--- config.mk ---
export PLATFORM = ihp-sg13g2
export DESIGN_NAME = seq_mult_unit
export DESIGN_NICKNAME = d
export VERILOG_FILES = /design/src/rtl/seq_mult_unit.sv
export SDC_FILE = /design/constraint.sdc
export NUM_CORES = 1
export LEC_CHECK = 0
export ABC_AREA = 1
export CORE_MARGIN = 20
export CORE_UTILIZATION = 50
export CTS_CLUSTER_DIAMETER = 40
export DETAILED_ROUTE_END_ITERATION = 8
export DONT_BUFFER_PORTS = 1
export PLACE_DENSITY = 0.67
export SLEW_MARGIN = 20
export SYNTH_ARGS = -nofsm -noshare
export SYNTH_HDL_FRONTEND = slang
export SYNTH_SLANG_ARGS = --single-unit
--- constraint.sdc ---
create_clock -name clk -period 7.61 [get_ports clk]
set_clock_uncertainty 0.15 [all_clocks]
set_input_delay 1.1415 -clock clk [delete_from_list [all_inputs] [get_ports clk]]
set_output_delay 1.1415 -clock clk [all_outputs]
set_load 0.02 [all_outputs]
--- src/rtl/seq_mult_unit.sv ---
// Multi-cycle radix-2 shift-add multiplier for MULT/MULTU.
// Produces the HI/LO product pair, with one WIDTH+1-bit add per cycle.
module seq_mult_unit #(
    parameter int unsigned WIDTH = 32,
    parameter int unsigned CNT_W = 6
) (
    input  logic             clk,
    input  logic             rst_n,
    input  logic             start,
    input  logic             is_signed,
    input  logic [WIDTH-1:0] a,
    input  logic [WIDTH-1:0] b,
    output logic             busy,
    output logic             done,
    output logic [WIDTH-1:0] hi,
    output logic [WIDTH-1:0] lo
);

    localparam int unsigned PW = 2 * WIDTH;
    localparam logic [CNT_W-1:0] LAST_ITER = CNT_W'(WIDTH - 1);

    typedef enum logic [1:0] {
        IDLE = 2'd0,
        RUN  = 2'd1,
        FIX  = 2'd2,
        DONE = 2'd3
    } state_e;

    state_e           state_q;
    logic [CNT_W-1:0] cnt_q;
    logic [WIDTH-1:0] mcand_q;
    // After every shift the carry bit of the high accumulator is back to zero,
    // so only its lower WIDTH bits need storage.
    logic [WIDTH-1:0] acc_hi_q;
    logic [WIDTH-1:0] acc_lo_q;
    logic             neg_q;
    logic             busy_q;
    logic             done_q;
    logic [WIDTH-1:0] hi_q;
    logic [WIDTH-1:0] lo_q;

    logic [WIDTH:0]   sum_c;
    logic [WIDTH-1:0] acc_hi_d;
    logic [WIDTH-1:0] acc_lo_d;
    logic [PW-1:0]    prod_c;
    logic [WIDTH-1:0] abs_a_c;
    logic [WIDTH-1:0] abs_b_c;
    logic             neg_c;

    // Operand magnitudes, conditional add, shift and final sign correction.
    always_comb begin
        abs_a_c = a;
        abs_b_c = b;
        if (is_signed && a[WIDTH-1]) abs_a_c = ~a + WIDTH'(1);
        if (is_signed && b[WIDTH-1]) abs_b_c = ~b + WIDTH'(1);
        neg_c = is_signed & (a[WIDTH-1] ^ b[WIDTH-1]);

        sum_c = {1'b0, acc_hi_q};
        if (acc_lo_q[0]) sum_c = {1'b0, acc_hi_q} + {1'b0, mcand_q};
        acc_hi_d = sum_c[WIDTH:1];
        acc_lo_d = {sum_c[0], acc_lo_q[WIDTH-1:1]};

        prod_c = {acc_hi_q, acc_lo_q};
        if (neg_q) prod_c = ~prod_c + PW'(1);
    end

    // Control FSM together with the accumulator datapath and result registers.
    always_ff @(posedge clk or negedge rst_n) begin
        if (!rst_n) begin
            state_q  <= IDLE;
            cnt_q    <= '0;
            mcand_q  <= '0;
            acc_hi_q <= '0;
            acc_lo_q <= '0;
            neg_q    <= 1'b0;
            busy_q   <= 1'b0;
            done_q   <= 1'b0;
            hi_q     <= '0;
            lo_q     <= '0;
        end else begin
            case (state_q)
                IDLE, DONE: begin
                    done_q <= 1'b0;
                    if (start) begin
                        state_q  <= RUN;
                        busy_q   <= 1'b1;
                        cnt_q    <= '0;
                        mcand_q  <= abs_a_c;
                        acc_hi_q <= '0;
                        acc_lo_q <= abs_b_c;
                        neg_q    <= neg_c;
                    end else begin
                        state_q <= IDLE;
                    end
                end
                RUN: begin
                    acc_hi_q <= acc_hi_d;
                    acc_lo_q <= acc_lo_d;
                    cnt_q    <= cnt_q + CNT_W'(1);
                    if (cnt_q == LAST_ITER) state_q <= FIX;
                end
                FIX: begin
                    hi_q    <= prod_c[PW-1:WIDTH];
                    lo_q    <= prod_c[WIDTH-1:0];
                    busy_q  <= 1'b0;
                    done_q  <= 1'b1;
                    state_q <= DONE;
                end
                default: begin
                    state_q <= IDLE;
                    busy_q  <= 1'b0;
                    done_q  <= 1'b0;
                end
            endcase
        end
    end

    assign busy = busy_q;
    assign done = done_q;
    assign hi   = hi_q;
    assign lo   = lo_q;

endmodule

==> results of run 1 <==
==> per-layer routing <==
layer   routed length [um]  vias to the layer above  global-route usage [%]
Metal5                  16                        -                       0
Metal4                 931                        2                       0
Metal3               17700                      163                    14.9
Metal2               20600                     4378                    21.6
Metal1                   -                     5111                       -
==> power breakdown <==
part / total [mW] / internal [mW] / switching (mW)
Clock: 0.929 / 0.628 / 0.301
Sequential: 1.26 / 1.24 / 0.0273
Combinational: 0.133 / 0.0527 / 0.0797
==> layout by cell type, fill, tap and decap left out, drive strengths merged <==
cell type,instances
nor2,214
o21ai,207
inv,206
nand2,196
a21oi,179
dfrbpq,171
buf,134
xnor2,70
nand3,54
nand2b,30
nor3,28
xor2,21
nor2b,14
a22oi,13
nand3b,11
and3,6
a21o,6
nor4,5
and2,5
nand4,2
mux2,1
==> state kept, by name (all words and copies together), names as in the netlist <==
register  flops
acc_hi_q     32
acc_lo_q     32
busy          1
cnt_q         6
done          1
hi           32
lo           32
mcand_q      32
neg_q         1
state_q       2
==> logic make-up after synthesis <==
logic type / after synthesis / synth area share, %
AOI/OAI and AO/OA: 405 / 18.9
xor gates and xnor gates: 91 / 6.72
buffers and inverters: 270 / 8.47
DFF: 171 / 42.6
muxes: 1 / 0.0923
and+or+nand+nor: 565 / 23.1
==> final cells by class <==
class,count,area (um2)
repair buffers,85,617
flip-flops and latches,171,8380
inverters,195,1060
clock inverters,11,59.9
multi-input cells,1062,9610
clock buffers,49,1500
fillers,2159,16900
==> critical path, delay by kind of cell, from the launching register on <==
family	cells	cell delay, ns
simple gates	30	3.32
compound gates	2	0.42
flops	1	0.24
==> stage by stage <==
stage	worst slack, ns	hold WS, ns	total power, mW	util [%]	cell area [um2]
floorplan	3.77	0.112	1.38	-	19700
global placement	3.28	0.124	1.40	51.6	19700
detailed placement	3.22	0.128	1.40	51.6	19700
CTS	3.40	0.136	2.33	55.7	21200
global route	2.92	0.149	2.39	55.7	21200
finish	3.34	0.137	2.33	55.7	21200
==> worst max path at each step <==
stage,start,to,slack (ns),cells past startpoint
3_5_place_dp,a[0],mcand_q[31],3.22,28
6_report,acc_lo_q[0],hi[28],3.34,32
5_1_grt,acc_lo_q[0],hi[28],2.92,32
2_1_floorplan,a[0],mcand_q[31],3.77,28
4_1_cts,acc_lo_q[0],hi[28],3.40,32
3_3_place_gp,a[0],mcand_q[31],3.28,28
==> reports/results.ini, run 1 <==
[clocking]
htree_levels=5
cts_tree=done
clk_transition_reported_paths_ns=0.03
numCtsBuffers=49
cts_hold_buf=0
post-cts-setup-buffers=0
clkLatencyLatePin_ns=0.37
clockRootBuffer=buf_8
clock_path_buffers=3
cts.sinks=171
ctsResizeCount=0

[synth]
synth_area_leaders=dfrbpq_1 (43%), o21ai_1 (9.6%), a21oi_1 (8.2%), nor2_1 (7.4%), nand2_1 (6.9%)
synth.most_common_cell=o21ai_1
synth_area_um2=19700
syn-instance-count=1503
syn_area_per_cell_um2=13.1
ys_warn_count=1
syn-num-nets=1571
yosys-top-cells-count=o21ai_1 (207), nor2_1 (201), inv_1 (194)
yosys.area.top_type=dfrbpq_1
synth-seq-cells=171
synth_cell_type_count=29
ys_seq_area_share_pct=42.6
synth_ff_type=dfrbpq_1
synth_top_area_share_pct=42.6

[drt]
viasPerCell=6.14
num_vias=9654
drt-total-wl_um=39300
post_drt_wl_per_cell_um=25.0
drt-pass1-iter-count=5
drcViolationCount=0
drt_iter0_drc=428
ant_nets=0

[global_route]
grt_pass1_vias=9490
antenna_found_initial=0
grt_pass1_wl_um=60800
overflow=0
grt.total_usage_pct=8.95
grt_max_degree=172

[critical_path]
worst_ep_required_time_ns=7.72
path_class=flop to flop
slowest_stage=nand3_1
endpoint_kind=flop
rrSetupSlack_ns=3.34
cp_data_arrival_time_ns=4.38
start_kind=flop
path_common_cell=nor2_2
r2r-start=acc_lo_q[0]
r2r-end=hi[28]
max_stage_delay_ns=0.32
reg2reg_depth=32
crit_fanout=8

[finish]
antenna_cells=0
area_growth_pct=8.03
layout-drive-gt1-share_pct=4.77
fin_cells=1573
nets=1632

[power]
peakVddDrop_mv=2.38
total_leakage_power_nw=1170
power.density_nw_per_um2=110

[placement]
gp_congestion=0.515
port_buffers=0
hpwlAfterDp_um=30000
dpl.cell_count=1513

[floorplanning]
die_w_um=238
io_pins=134
dieArea_um2=56800
num_rows=51
taps=0
die_h_um=238
start_util_pct=51.6
core_um2=38100

[sta]
worst_slew_pin_slew_ns=0.319
finalCritPeriodShare_pct=56.1
slew_viol_final=0
setup_viol=0
finalHoldViolations=0
drv_fanout=1
slew_headroom_pct=87.3
timing.fmax_mhz=234
fin_crit_ns=4.27
setup_tns_ns=0
rsz0062_at_grt=no

[run_status]
violations=max-fanout violations
outcome=finished, violations left

[flow_run]
max_cap_violations=0

[worst_hold_path]
hold_depth=2
hp-class=flop to flop
hold_end=cnt_q[4]
hp-start=cnt_q[4]

Note: power is estimated with default switching activity, not from simulation.
==> inputs of run 2 (changes only) <==
--- a/config.mk
+++ b/config.mk
@@ -5,7 +5,7 @@
 export SDC_FILE = /design/constraint.sdc
 export NUM_CORES = 1
 export LEC_CHECK = 0
-export ABC_AREA = 1
+export ABC_AREA = 0
 export CORE_MARGIN = 20
 export CORE_UTILIZATION = 50
 export CTS_CLUSTER_DIAMETER = 40
==> constraint.sdc (replaced) <==
create_clock -name clk -period 4.1 [get_ports clk]
set_clock_uncertainty 0.15 [all_clocks]
set_input_delay 0.615 -clock clk [delete_from_list [all_inputs] [get_ports clk]]
set_output_delay 0.615 -clock clk [all_outputs]
set_load 0.02 [all_outputs]
==> reports/results.ini, run 2 <==
[clocking]
clk_transition_reported_paths_ns=0.03
cts.sinks=171
htree_levels=5
clock_path_buffers=3
clockRootBuffer=buf_8
numCtsBuffers=49
cts_hold_buf=0
post-cts-setup-buffers=0
cts_tree=done
ctsResizeCount=0
clkLatencyLatePin_ns=0.37

[run_status]
outcome=finished, violations left
violations=max-fanout violations

[synth]
yosys-top-cells-count=o21ai_1 (213), nand2_1 (209), dfrbpq_1 (171)
syn_area_per_cell_um2=14.3
synth-seq-cells=171
syn-num-nets=1487
synth_top_area_share_pct=41.3
synth.most_common_cell=o21ai_1
ys_warn_count=1
synth_cell_type_count=32
synth_area_leaders=dfrbpq_1 (41%), o21ai_1 (9.5%), nand2_1 (7.5%), xnor2_1 (6.4%), xor2_1 (5.9%)
synth_ff_type=dfrbpq_1
synth_area_um2=20300
ys_seq_area_share_pct=41.3
yosys.area.top_type=dfrbpq_1
syn-instance-count=1419

[floorplanning]
io_pins=134
taps=0
core_um2=39500
die_h_um=241
num_rows=52
dieArea_um2=58200
die_w_um=241
start_util_pct=51.3

[drt]
num_vias=9609
drt-pass1-iter-count=4
ant_nets=0
post_drt_wl_per_cell_um=28.3
viasPerCell=6.67
drt_iter0_drc=483
drt-total-wl_um=40800
drcViolationCount=0

[placement]
hpwlAfterDp_um=30900
port_buffers=0
gp_congestion=0.537

[critical_path]
max_stage_delay_ns=0.33
rrSetupSlack_ns=0.82
path_common_cell=or4_1
path_class=flop to flop
crit_fanout=7
r2r-end=hi[31]
r2r-start=acc_lo_q[0]
worst_ep_required_time_ns=4.19
endpoint=hi[31]
crit_path_cell_trace=or3_1 -> nor4_2 -> nand4_1 -> or4_1 -> or4_1 -> or4_1 -> or2_1 -> nor4_2 -> nand2b_2 -> or4_1 -> nor3_2 -> a21oi_1 -> xnor2_1 -> o21ai_1
cp-startpoint=acc_lo_q[0]
slowest_stage=or4_1
endpoint_kind=flop
reg2reg_depth=14
start_kind=flop
cp_data_arrival_time_ns=3.37

[global_route]
grt_pass1_wl_um=63000
grt_pass1_vias=9263
grt.total_usage_pct=9.15
grt_max_degree=172
antenna_found_initial=0
overflow=0

[sta]
drv_fanout=1
slew_viol_final=0
timing.fmax_mhz=305
slew_headroom_pct=66.1
worst_slew_pin_slew_ns=0.849
fin_crit_ns=3.28
setup_tns_ns=0
rsz0062_at_grt=no
finalHoldViolations=0
finalCritPeriodShare_pct=80.0
setup_viol=0

[finish]
layout-drive-gt1-share_pct=4.23
antenna_cells=0
utilization_pct=54.4
layout_common_cells=o21ai_1 (213), nand2_1 (209), dfrbpq_1 (171)
final_common_cell=o21ai_1
area_growth_pct=6.16
nets=1500

[flow_run]
max_cap_violations=0

[power]
power.density_nw_per_um2=296
total_leakage_power_nw=1240
peakVddDrop_mv=6.59

[worst_hold_path]
hp-class=flop to flop

## run 2: power breakdown
group / internal (mW) / total (mW) / switching (mW)
registers: 2.78 / 3.16 / 0.384
clock network: 1.17 / 1.73 / 0.567
logic: 0.669 / 1.48 / 0.816
total: 4.61 / 6.38 / 1.77
## run 2: worst min-delay path by stage
stage / depth (start not counted) / slack [ns] / from / end
after floorplan: 1 / 0.12 / cnt_q[5] / cnt_q[5]
after global placement: 1 / 0.14 / cnt_q[5] / cnt_q[5]
after detailed placement: 2 / 0.15 / acc_hi_q[18] / acc_hi_q[18]
after CTS: 2 / 0.15 / acc_hi_q[18] / acc_hi_q[18]
after global routing: 1 / 0.18 / cnt_q[5] / cnt_q[5]
final: 1 / 0.15 / cnt_q[5] / cnt_q[5]
## run 2: cell families after synthesis
group	share of synthesized area [%]
buffers and inverters	6.63
and+or+nand+nor	23.4
xor gates and xnor gates	12.4
muxes	0.269
AOI/OAI and AO/OA	16.0
DFF	41.3
## run 2: routing by layer
layer   part of all wire (%)  wire length, um  GRT usage [%]  vias up
Metal1                     -                -              -     4946
Metal2                    52            21200           23.0     4416
Metal3                    44            17900           14.3      247
Metal4                   4.2             1700          0.188        0
Metal5                     0                0              0        -
## run 2: per-stage QoR
stage / hold WS (ns) / std cells / total power, mW / instance area (um2) / worst slack (ns)
CTS: 0.155 / 1441 / 6.40 / 21500 / 0.779
floorplan: 0.118 / 1419 / 4.33 / 20300 / 1.14
global route: 0.175 / 1441 / 6.71 / 21500 / 0.569
global placement: 0.137 / 1381 / 4.61 / 20000 / 0.869
finish: 0.155 / 1441 / 6.38 / 21500 / 0.819
detailed placement: 0.145 / 1381 / 4.65 / 20000 / 0.774
## run 2: critical path, delay by kind of cell, from the launching register on
family / cells / cell delay, ns
xor gates and xnor gates: 1 / 0.11
DFF: 1 / 0.23
and+or+nand+nor: 11 / 2.50
AOI/OAI and AO/OA: 2 / 0.18
## run 2: cell type report
type	instances	area (um2)
Clock buffer	49	1500
Clock inverter	11	59.9
Fill cell	2214	18000
Inverter	62	337
Multi-Input combinational cell	1053	10500
Sequential cell	171	8380
Timing Repair Buffer	95	691
==> inputs of run 3 (changes only) <==
--- a/config.mk
+++ b/config.mk
@@ -11,7 +11,7 @@
 export CTS_CLUSTER_DIAMETER = 40
 export DETAILED_ROUTE_END_ITERATION = 8
 export DONT_BUFFER_PORTS = 1
-export PLACE_DENSITY = 0.67
+export PLACE_DENSITY = 0.69
 export SLEW_MARGIN = 20
 export SYNTH_ARGS = -nofsm -noshare
 export SYNTH_HDL_FRONTEND = slang
==> constraint.sdc (replaced) <==
create_clock -name clk -period 2.9 [get_ports clk]
set_clock_uncertainty 0.15 [all_clocks]
set_input_delay 0.435 -clock clk [delete_from_list [all_inputs] [get_ports clk]]
set_output_delay 0.435 -clock clk [all_outputs]
set_load 0.02 [all_outputs]
==> reports/results.ini, run 3 (synthesized netlist as in run 2, its figures left out) <==
[sta]
slew_viol_final=0
finalCritPeriodShare_pct=95.5
drv_fanout=1
slew_headroom_pct=74.5
fin_crit_ns=2.77
timing.fmax_mhz=361
setup_viol=0
finalHoldViolations=0
worst_slew_pin_slew_ns=0.640
finalWorstSetupSlack_ns=0.131

[clocking]
clk_transition_reported_paths_ns=0.03
clkLatencyLatePin_ns=0.38
cts_tree=done
htree_levels=5
cts.sinks=171
numCtsBuffers=49
clockRootBuffer=buf_8
clock_path_buffers=3

[floorplanning]
taps=0
die_h_um=241
start_util_pct=51.3
dieArea_um2=58200
core_um2=39500
die_w_um=241
num_rows=52
io_pins=134

[finish]
antenna_cells=0
layout-drive-gt1-share_pct=4.44
area_growth_pct=8.79
final_common_cell=o21ai_1
fillers=2180
nets=1567
layout_common_cells=o21ai_1 (213), nand2_1 (209), dfrbpq_1 (171)

[global_route]
grt_pass1_wl_um=63400
grt_max_degree=172
antenna_found_initial=0
grt.total_usage_pct=9.24
overflow=0
grt_pass1_vias=9510

[critical_path]
worst_ep_required_time_ns=3.00
crit_fanout=7
cp_data_arrival_time_ns=2.87
start_kind=flop
path_class=flop to flop
endpoint_kind=flop

[power]
pwr-share-clk_pct=26.8
internal_power_mw=6.57
power.density_nw_per_um2=413
p_switching_mw=2.52
p_seq_share_pct=48.6
peakVddDrop_mv=9.87
power_mw=9.10
switching_share_pct=27.8
share_comb_of_total_power_pct=24.6
total_leakage_power_nw=1220

[drt]
num_vias=9853
drt-total-wl_um=41400
viasPerCell=6.53
drcViolationCount=0
drt_iter0_drc=559
post_drt_wl_per_cell_um=27.5
drt-pass1-iter-count=5
ant_nets=0

[run_status]
outcome=finished, violations left
violations=max-fanout violations

[placement]
hpwlAfterDp_um=31600
port_buffers=0
gp_congestion=0.546
dp_slack_ns=0.0738

[worst_hold_path]
hp-class=input port to asynchronous set/reset pin

[flow_run]
max_cap_violations=0

run 3: cell count changes in the layout (fill, tap and decap cells not counted), sizes merged:
cell / before / now
buf: 144 / 210
dlygate4sd3: 0 / 1
run 3: metal layers:
layer   GRT usage, %  vias to the layer above  wire [um]
Metal5             0                        -          9
Metal4         0.600                        4       1790
Metal3          14.9                      218      18500
Metal2          22.3                     4560      21100
Metal1             -                     5071          -
run 3: final timing paths:
check / from / endpoint / slack [ns] / depth (start not counted)
setup / recovery: mcand_q[15] / acc_hi_q[30] / 0.13 / 15
hold / removal: rst_n / lo[9] / 0.02 / 0
setup reg to reg: mcand_q[15] / acc_hi_q[30] / 0.13 / 15
hold reg to reg: mcand_q[24] / mcand_q[24] / 0.15 / 2
max in group asynchronous: rst_n / hi[20] / 2.44 / 0
min in group clk: a[31] / mcand_q[31] / 0.03 / 2
run 3: power groups by stage:
| stage | Combinational, mW | Clock (mW) | Sequential, mW |
|---|---|---|---|
| after floorplan | 1.96 | 0 | 4.16 |
| after global placement | 2.13 | 0 | 4.44 |
| after detailed placement | 2.18 | 0 | 4.45 |
| after CTS | 2.19 | 2.46 | 4.43 |
| after global routing | 2.49 | 2.57 | 4.49 |
| final | 2.24 | 2.44 | 4.42 |
run 3: final cells by class:
type                            count  area, um2  area share [%]
Clock inverter                     11       59.9           0.272
Sequential cell                   171       8380            38.0
Inverter                           62        337            1.53
Timing Repair Buffer              162       1200            5.43
Clock buffer                       49       1500            6.82
Multi-Input combinational cell   1053      10600            48.0
run 3: worst max-delay path, cell delays in order (launching register included):
cell and delay, ns:
dfrbpq_1 0.23, and2_1 0.10, nor4_1 0.18, nand4_1 0.21
or4_1 0.28, o21ai_1 0.11, buf_2 0.12, nand4_1 0.19
buf_1 0.12, a22oi_1 0.11, a221oi_1 0.09, or4_1 0.28
a221oi_1 0.14, nand2b_2 0.14, nand4_1 0.12, nand4_1 0.07
run 3: per-stage QoR:
step | hold WS [ns] | instance area [um2] | std cells | utilization, % | setup TNS (ns)
after detailed placement | 0.143 | 20300 | 1428 | 51.4 | 0
after CTS | 0.0213 | 21900 | 1489 | 55.4 | 0
final | 0.0166 | 22000 | 1508 | 55.8 | 0
after floorplan | 0.118 | 20300 | 1419 | - | 0
after global routing | 0.00491 | 22000 | 1508 | 55.8 | -0.0433
after global placement | 0.138 | 20300 | 1428 | 51.4 | 0
run 3: what timing repair did:
item / 4_1_cts / 5_1_grt
hold buffers: 1 / 0
hold endpoints to repair: 1 / 0
setup endpoints to repair: 0 / 6
setup buffers: 0 / 19
resized for setup: 0 / 3
